[config.mk]
export PLATFORM = asap7
export DESIGN_NAME = tff_mod_counter
export DESIGN_NICKNAME = d
export VERILOG_FILES = /design/src/rtl/tff_mod_counter_pkg.sv /design/src/rtl/tff_mod_counter_cell.sv /design/src/rtl/tff_mod_counter.sv
export SDC_FILE = /design/constraint.sdc
export NUM_CORES = 1
export LEC_CHECK = 0
export BUFFER_PORTS_ARGS = -buffer_cell BUFx3_ASAP7_75t_R
export CORE_AREA = 1 1 5.1 5.3
export CORNER = TC
export CTS_BUF_LIST = BUFx16f_ASAP7_75t_R
export DETAILED_ROUTE_END_ITERATION = 10
export DIE_AREA = 0 0 6.1 6.3
export PLACE_DENSITY = 0.69
export SETUP_SLACK_MARGIN = 40.0
export SYNTH_ARGS = -nofsm -noshare
export SYNTH_HDL_FRONTEND = slang
export SYNTH_SLANG_ARGS = --single-unit
[constraint.sdc]
# times in ps, capacitances in fF
create_clock -name i_clk -period 250 [get_ports i_clk]
set_input_delay 50 -clock i_clk [delete_from_list [all_inputs] [get_ports i_clk]]
set_output_delay 50 -clock i_clk [all_outputs]
set_load 1 [all_outputs]
[src/rtl/tff_mod_counter_pkg.sv]
// Shared constants for the T-flip-flop counter family: default width,
// direction encoding and the per-edge operation selected by the control inputs.
package tff_mod_counter_pkg;

    localparam int TFF_DEF_WIDTH = 4;

    localparam logic CNT_UP = 1'b1;
    localparam logic CNT_DN = 1'b0;

    typedef enum logic [1:0] {
        OP_HOLD  = 2'd0,
        OP_LOAD  = 2'd1,
        OP_COUNT = 2'd2
    } cnt_op_e;

endpackage

[src/rtl/tff_mod_counter_cell.sv]
// Single T flip-flop with asynchronous active-high reset; toggles on i_t.
module tff_cell (
    input  logic i_t,
    input  logic i_rst,
    input  logic i_clk,
    output logic o_q
);

    logic r_q;

    always_ff @(posedge i_clk or posedge i_rst) begin
        if (i_rst) begin
            r_q <= 1'b0;
        end else if (i_t) begin
            r_q <= ~r_q;
        end
    end

    assign o_q = r_q;

endmodule

[src/rtl/tff_mod_counter.sv]
// Modulo-MODULUS up/down counter built from a bank of T cells, with load clamp,
// saturate-or-wrap mode, combinational terminal count and a registered wrap pulse.
module tff_mod_counter
    import tff_mod_counter_pkg::*;
#(
    parameter int WIDTH   = TFF_DEF_WIDTH,
    parameter int MODULUS = 2**WIDTH
) (
    input  logic             i_clk,
    input  logic             i_rst,
    input  logic             i_en,
    input  logic             i_up,
    input  logic             i_load,
    input  logic [WIDTH-1:0] i_d,
    input  logic             i_sat,
    output logic [WIDTH-1:0] o_q,
    output logic             o_tc,
    output logic             o_wrap
);

    localparam logic [WIDTH-1:0] MAX_VAL = WIDTH'(MODULUS - 1);
    localparam logic [WIDTH-1:0] ONE     = WIDTH'(1);

    cnt_op_e          w_op;
    logic [WIDTH-1:0] w_q;
    logic [WIDTH-1:0] w_q_next;
    logic [WIDTH-1:0] w_t;
    logic             w_at_max;
    logic             w_at_zero;
    logic             w_at_end;
    logic             w_wrap_next;
    logic             r_wrap;

    assign w_at_max  = (w_q == MAX_VAL);
    assign w_at_zero = (w_q == '0);
    assign w_at_end  = (i_up == CNT_UP) ? w_at_max : w_at_zero;

    always_comb begin
        w_op = OP_HOLD;
        if (i_load) begin
            w_op = OP_LOAD;
        end else if (i_en) begin
            w_op = OP_COUNT;
        end
    end

    always_comb begin
        w_q_next    = w_q;
        w_wrap_next = 1'b0;
        case (w_op)
            OP_LOAD: begin
                w_q_next = (i_d > MAX_VAL) ? MAX_VAL : i_d;
            end
            OP_COUNT: begin
                if (w_at_end) begin
                    // Saturate simply leaves w_q_next at the current value.
                    if (!i_sat) begin
                        w_q_next    = (i_up == CNT_UP) ? '0 : MAX_VAL;
                        w_wrap_next = 1'b1;
                    end
                end else begin
                    w_q_next = (i_up == CNT_UP) ? (w_q + ONE) : (w_q - ONE);
                end
            end
            default: begin
                w_q_next = w_q;
            end
        endcase
    end

    // Each cell toggles exactly on the bits that differ from the next count.
    assign w_t = w_q ^ w_q_next;

    for (genvar g = 0; g < WIDTH; g++) begin : g_cell
        tff_cell u_cell (
            .i_t   (w_t[g]),
            .i_rst (i_rst),
            .i_clk (i_clk),
            .o_q   (w_q[g])
        );
    end

    always_ff @(posedge i_clk or posedge i_rst) begin
        if (i_rst) begin
            r_wrap <= 1'b0;
        end else begin
            r_wrap <= w_wrap_next;
        end
    end

    assign o_q    = w_q;
    assign o_tc   = i_en & w_at_end;
    assign o_wrap = r_wrap;

endmodule
==> results of run 1 <==
## where the power goes
part	internal [W]	switching, W
clock	0.0000833	0.0000183
combinational	0.0000387	0.0000277
sequential	0.0000219	0.00000377
total	0.000144	0.0000497
## sequential cells by signal, summed over array words and instances (netlist names)
register	count
g_cell.u_cell.o_q	4
o_wrap	1
## stage by stage
stage	hold WS, ps	setup WS (ps)
after floorplan	39.5	25.0
after CTS	23.6	-17.5
after global routing	23.5	-25.7
after global placement	57.5	9.01
final	23.1	-19.3
after detailed placement	58.3	9.35
## worst max-delay path: cells and delay by family, from the launching register on
family / cells / cell delay [ps]
flip-flops: 1 / 76
buffers and inverters: 2 / 31
AO/OA/AOI/OAI: 1 / 21
AND/OR/NAND/NOR: 2 / 57
## layout make-up
cell class / instances / area [um^2] / area share
tie: 5 / 0.219 / 0.0168
multi-input combinational: 36 / 4.68 / 0.359
timing repair buffer: 37 / 3.67 / 0.282
inverter: 11 / 0.685 / 0.0526
clock buffer: 3 / 0.962 / 0.0738
sequential: 5 / 1.90 / 0.145
clock inverter: 1 / 0.0437 / 0.00336
tap: 30 / 0.875 / 0.0671
## cells in the final DEF, fill, tap and decap left out
| cell type | synthesis | layout |
|---|---|---|
| AND4x1 | 3 | 3 |
| AOI211x1 | 2 | 2 |
| OA21x2 | 3 | 3 |
| OR3x1 | 2 | 2 |
| AND2x2 | 3 | 3 |
| OA222x2 | 1 | 1 |
| AND4x2 | 2 | 2 |
| AO21x1 | 3 | 3 |
| FAx1 | 1 | 1 |
| BUFx4f | 0 | 3 |
| OA31x2 | 1 | 1 |
| INVx4 | 0 | 2 |
| TIEHIx1 | 1 | 5 |
| BUFx6f | 3 | 6 |
| AO221x1 | 2 | 2 |
| NAND3x1 | 1 | 1 |
| OR2x2 | 2 | 2 |
| OR4x1 | 1 | 1 |
| INVx5 | 1 | 1 |
| AOI21x1 | 1 | 1 |
| DFFASRHQNx1 | 5 | 5 |
| AND5x2 | 0 | 2 |
| AOI22x1 | 1 | 1 |
| AO31x2 | 1 | 1 |
| INVx3 | 3 | 2 |
| NAND2x1 | 3 | 3 |
| BUFx16f | 0 | 3 |
| INVx1 | 6 | 7 |
| BUFx3 | 0 | 28 |
| OA211x2 | 1 | 1 |
## cells by family (layout without fill, tap and decap cells)
logic type	after synthesis	after routing	share of synthesized area
AND/OR/NAND/NOR	19	19	0.248
buffers and inverters	19	52	0.187
AO/OA/AOI/OAI	16	16	0.287
flip-flops	5	5	0.246
adder cells (fa/ha/maj)	1	1	0.0265
other	1	5	0.00567
## metal layers
metal | track usage | vias up
M3 | 0.138 | 50
M4 | 0.0183 | 15
M7 | 0 | -
M6 | 0 | 0
M2 | 0.144 | 406
M5 | 0.0522 | 0
M1 | - | 279
## worst paths after layout
check | cells past startpoint | end | slack, ps
min reg2reg | 4 | o_wrap | 119
max in group asynchronous | 2 | g_cell[1].u_cell.o_q | 216
min in group i_clk | 2 | g_cell[0].u_cell.o_q | 29
max reg2reg | 5 | g_cell[1].u_cell.o_q | 3
max | 5 | o_tc | -19
min | 2 | g_cell[0].u_cell.o_q | 23
## timing repair
action	CTS	global route
endpoints found under the setup margin	7	9
gates resized for setup	6	11
setup buffers	10	3
pin swaps	7	9
==> run metrics, run 1 <==
outcome=finished, violations left; failing checks=negative setup slack; CTS tree=built; Worst EP required=200 ps; Critical Setup Path Class=reg -> out; drt initial violations=28; crit end category=output pin; Final min period=269 ps; PwrDens=14900 mW/mm^2; gpl congestion=0.480; Slew Limit Fails=0; Seq/Total Area, Yosys=0.246; Num CTS Buffers=3; M2 WL=68 um; Post-synth top cells=INVx1, BUFx2, DFFASRHQNx1; critical path arrival=219 ps; vias=750; Fill cells=83; Diodes inserted=0; fmax=3710 MHz; nature of the critical path startpoint=flop; crit path cell chain=INVx4, AND4x2, AO21x1, AND2x2, BUFx3; final setup margin=-19.3 ps; dpl cell area=10.1 um^2; Main synth FF type=DFFASRHQNx1; Final Hold Fails=0; clk root buf=BUFx16f; max_cap viols=0; Setup TNS=-19.3 ps; CP max stage cell=DFFASRHQNx1; vias per inst=5.86; pin count of the biggest net entering global routing=9; Netlist cell types=28; worst-path fanout max=3; clock sinks=5; asr flop ratio synth=1.00; worst-margin pin slew=63.2 ps; number of global-route vias before repair=725; post-synth top area share=0.246; syn avg cell area=0.126 um^2; die width=6.10 um; uppermost layer routed=M5; most frequent cell after synthesis=INVx1; Post-Layout Cell Count=128; Netlist Area Pre-Place=7.71 um^2; routed wire length=207 um; aggregate global-route resource usage=0.0719; placed instance count=111; clock slew seen by the registers of the worst setup and hold paths=7 ps; first-pass GRT wire length=331 um; die area=38.4 um^2; Clk Latency, worst-skew pair=34 ps; Detail Route M4 WL=18 um; clock buffer depth=2; VDD IR-drop max=5.62 mV; total grt overflow=0; cells after synthesis=61; H-tree depth=1; first drt pass iteration count=2; post-route cell area=13.0 um^2; hpwl dp=126 um; crit path from=g_cell[1].u_cell.o_q; Ys Warns=1; Routed Antenna Nets=0; Pleak=11.2 nW; wire length per cell=1.62 um; Area Growth Syn to Fin=69.0%; Final Skew=0.894 ps; initial core utilization=0.470; Final setup viols=1; slowest stage delay, CP=76 ps; slew margin rel.=0.802; Post-layout nets=110; IO buf count=15; FP Rows=15; WL M3=108 um; drc violations=0; Hold Path Class=in -> async; RSZ-0062 raised after global routing=yes; core area=16.4 um^2; Pwr Total=0.000194 W; period utilization=1.08; worst r2r src=g_cell[1].u_cell.o_q; Final Core Density=0.795; Die Ht=6.30 um; number of register bits inferred by synthesis=5; cell taking the most area after synthesis=DFFASRHQNx1; top-level I/O count=16; Post-CTS Hold Fix Bufs=0; layout cell share with drive strength beyond 1=0.622; top cells by area, synth=DFFASRHQNx1, BUFx6f, BUFx2
Power figures use the tool's default switching activity.
==> run 2, diff against run 1 <==
--- a/config.mk
+++ b/config.mk
@@ -5,12 +5,12 @@
 export SDC_FILE = /design/constraint.sdc
 export NUM_CORES = 1
 export LEC_CHECK = 0
-export BUFFER_PORTS_ARGS = -buffer_cell BUFx3_ASAP7_75t_R
-export CORE_AREA = 1 1 5.1 5.3
+export BUFFER_PORTS_ARGS = -buffer_cell BUFx2_ASAP7_75t_R
+export CORE_AREA = 0.8 0.8 4.9 5.1
 export CORNER = TC
 export CTS_BUF_LIST = BUFx16f_ASAP7_75t_R
 export DETAILED_ROUTE_END_ITERATION = 10
-export DIE_AREA = 0 0 6.1 6.3
+export DIE_AREA = 0 0 5.7 5.9
 export PLACE_DENSITY = 0.69
 export SETUP_SLACK_MARGIN = 40.0
 export SYNTH_ARGS = -nofsm -noshare
==> run 2 against run 1 <==
The run still ends with negative setup slack unresolved. Routed wire length is 0.97% higher. Critical path depth unchanged. Die area is 12% lower. Fmax decreased by 0.90%. Clock-buffer cell count did not move. Sequential share of layout area increased by 0.57 points. Final area decreased by 3.8%. Critical path type unchanged. Critical endpoint unchanged.
==> run metrics, run 2 (synthesis results as in run 1) <==
outcome=finished, violations left; failing checks=negative setup slack; Worst EP required=200 ps (about the same); drc violations=0 (unchanged); CTS tree=built; crit path cell chain=INVx4, AND4x2, AO21x1, AND2x2, BUFx3; Sw Ratio=0.259 (+0.00210); Clk Latency, worst-skew pair=34 ps (about the same); worst-path fanout max=3 (unchanged); H-tree depth=1 (unchanged); Seq pwr share=0.137 (+0.005); clk root buf=BUFx16f; worst-margin pin slew=58.8 ps (-4.40 ps); drt initial violations=6 (-79%); fmax=3680 MHz (-0.90%); Final min period=272 ps (+2.45 ps); Final Skew=1.00 ps (+0.111 ps); Cell Int Power=0.000139 W (-3.3%); period utilization=1.09 (+0.00982); clock slew seen by the registers of the worst setup and hold paths=7 ps (about the same); Area Growth Syn to Fin=62.6%; final setup margin=-21.7 ps (-2.45 ps); Final Core Density=0.764 (-0.0302); post-route cell area=12.5 um^2 (-3.8%); most common cell after layout, fill and taps aside=BUFx3; Pleak=10.5 nW (-6.1%); Comb power frac=0.323 (-0.020); CP max stage cell=DFFASRHQNx1; pin count of the biggest net entering global routing=9 (unchanged); gpl congestion=0.495 (+3.0%); Slew Limit Fails=0 (unchanged); Num CTS Buffers=3 (unchanged); crit end category=output pin; clock buffer depth=2 (unchanged); Multi-input gate area=4.68 um^2 (unchanged); first-pass GRT wire length=330 um (-0.30%); commonest cells after routing, fill and taps aside=BUFx3, BUFx2, BUFx6f; Final setup viols=1 (unchanged); Post-CTS Hold Fix Bufs=0 (unchanged); slowest stage delay, CP=74 ps (about the same); wire length per cell=1.69 um (+4.2%); die area=33.6 um^2 (-12%); dpl cell area=9.70 um^2 (-3.9%); total grt overflow=0 (unchanged); VDD IR-drop max=6.00 mV (+6.7%); die width=5.70 um (-6.6%); Diodes inserted=0 (unchanged); aggregate global-route resource usage=0.0822 (+0.0103); pre-CTS setup slack=9.96 ps (+0.611 ps); Clock power frac=0.540 (+0.015); Final Hold Fails=0 (unchanged); number of global-route vias before repair=763 (+5.2%); Post-layout nets=106 (-3.6%); IO buf count=15 (unchanged); Hold Path Class=in -> async; clock sinks=5 (unchanged); PwrDens=15000 mW/mm^2 (+0.81%); hpwl dp=131 um (+4.0%); critical path arrival=222 ps (+2 ps); Critical Setup Path Class=reg -> out; FP Rows=15 (unchanged); CP Buf/Inv Count=2 (unchanged); vias=715 (-4.7%); Sequential Area=1.90 um^2 (unchanged); Top delay family on crit path=flip-flops; max FFs per register=4 (unchanged); nature of the critical path startpoint=flop; Die Ht=5.90 um (-6.3%); RSZ-0062 raised after global routing=yes; initial core utilization=0.470 (unchanged); Pwr Total=0.000188 W (-3.0%); core area=16.4 um^2 (unchanged); max_cap viols=0 (unchanged); routed wire length=209 um (+0.97%); slew margin rel.=0.816 (+0.0137); Fill cells=86 (+3.6%); first drt pass iteration count=4 (+2); Routed Antenna Nets=0 (unchanged); vias per inst=5.77 (-1.6%); Switch Pwr=0.0000486 W (-2.2%); layout cell share with drive strength beyond 1=0.606 (-0.0161); top-level I/O count=16 (unchanged)
==> run 2: timing repair <==
item	CTS	global route
endpoints found under the hold margin	0	0
setup buffers	10	1
pin swaps	7	7
gates resized for setup	10	9
endpoints found under the setup margin	6	9
==> run 2: path summary, 6_finish.rpt <==
check	start	to	slack, ps	depth (start not counted)
worst max-delay path	g_cell[0].u_cell.o_q	o_tc	-22	5
worst min-delay path	i_rst	g_cell[0].u_cell.o_q	23	2
worst max register to register	g_cell[1].u_cell.o_q	g_cell[2].u_cell.o_q	8	7
worst min register to register	g_cell[3].u_cell.o_q	o_wrap	118	3
max in group asynchronous	i_rst	g_cell[2].u_cell.o_q	216	2
min in group i_clk	i_load	g_cell[0].u_cell.o_q	34	2
==> run 2: layout make-up <==
cell class | count | area share
multi-input cells | 36 | 0.373
repair buffers | 33 | 0.253
flip-flops and latches | 5 | 0.151
clock buffers | 3 | 0.0767
well taps | 30 | 0.0698
inverters | 11 | 0.0547
tie cells | 5 | 0.0174
clock inverters | 1 | 0.00349
==> run 2: power by group through the flow <==
| stage | sequential, W | combinational, W | clock [W] |
|---|---|---|---|
| 2_1_floorplan | 0.0000231 | 0.0000379 | 0 |
| 3_3_place_gp | 0.0000257 | 0.0000415 | 0 |
| 3_5_place_dp | 0.0000257 | 0.0000417 | 0 |
| 4_1_cts | 0.0000258 | 0.0000545 | 0.000102 |
| 5_1_grt | 0.0000260 | 0.0000633 | 0.000103 |
| 6_report | 0.0000257 | 0.0000606 | 0.000101 |
==> run 2: stage by stage <==
stage	TNS [ps]	hold slack, ps	instances
after floorplan	0	39.5	65
after global placement	0	58.3	109
after detailed placement	0	58.8	109
after CTS	-20.3	23.8	123
after global routing	-27.4	25.4	124
final	-21.7	23.2	124
==> run 2: layer usage <==
layer,routed length [um],part of all wire,track usage
M2,66,0.32,0.151
M3,117,0.56,0.182
M4,14,0.067,0.0197
M5,11,0.053,0.0460
M6,0,0,0
M7,0,0,0
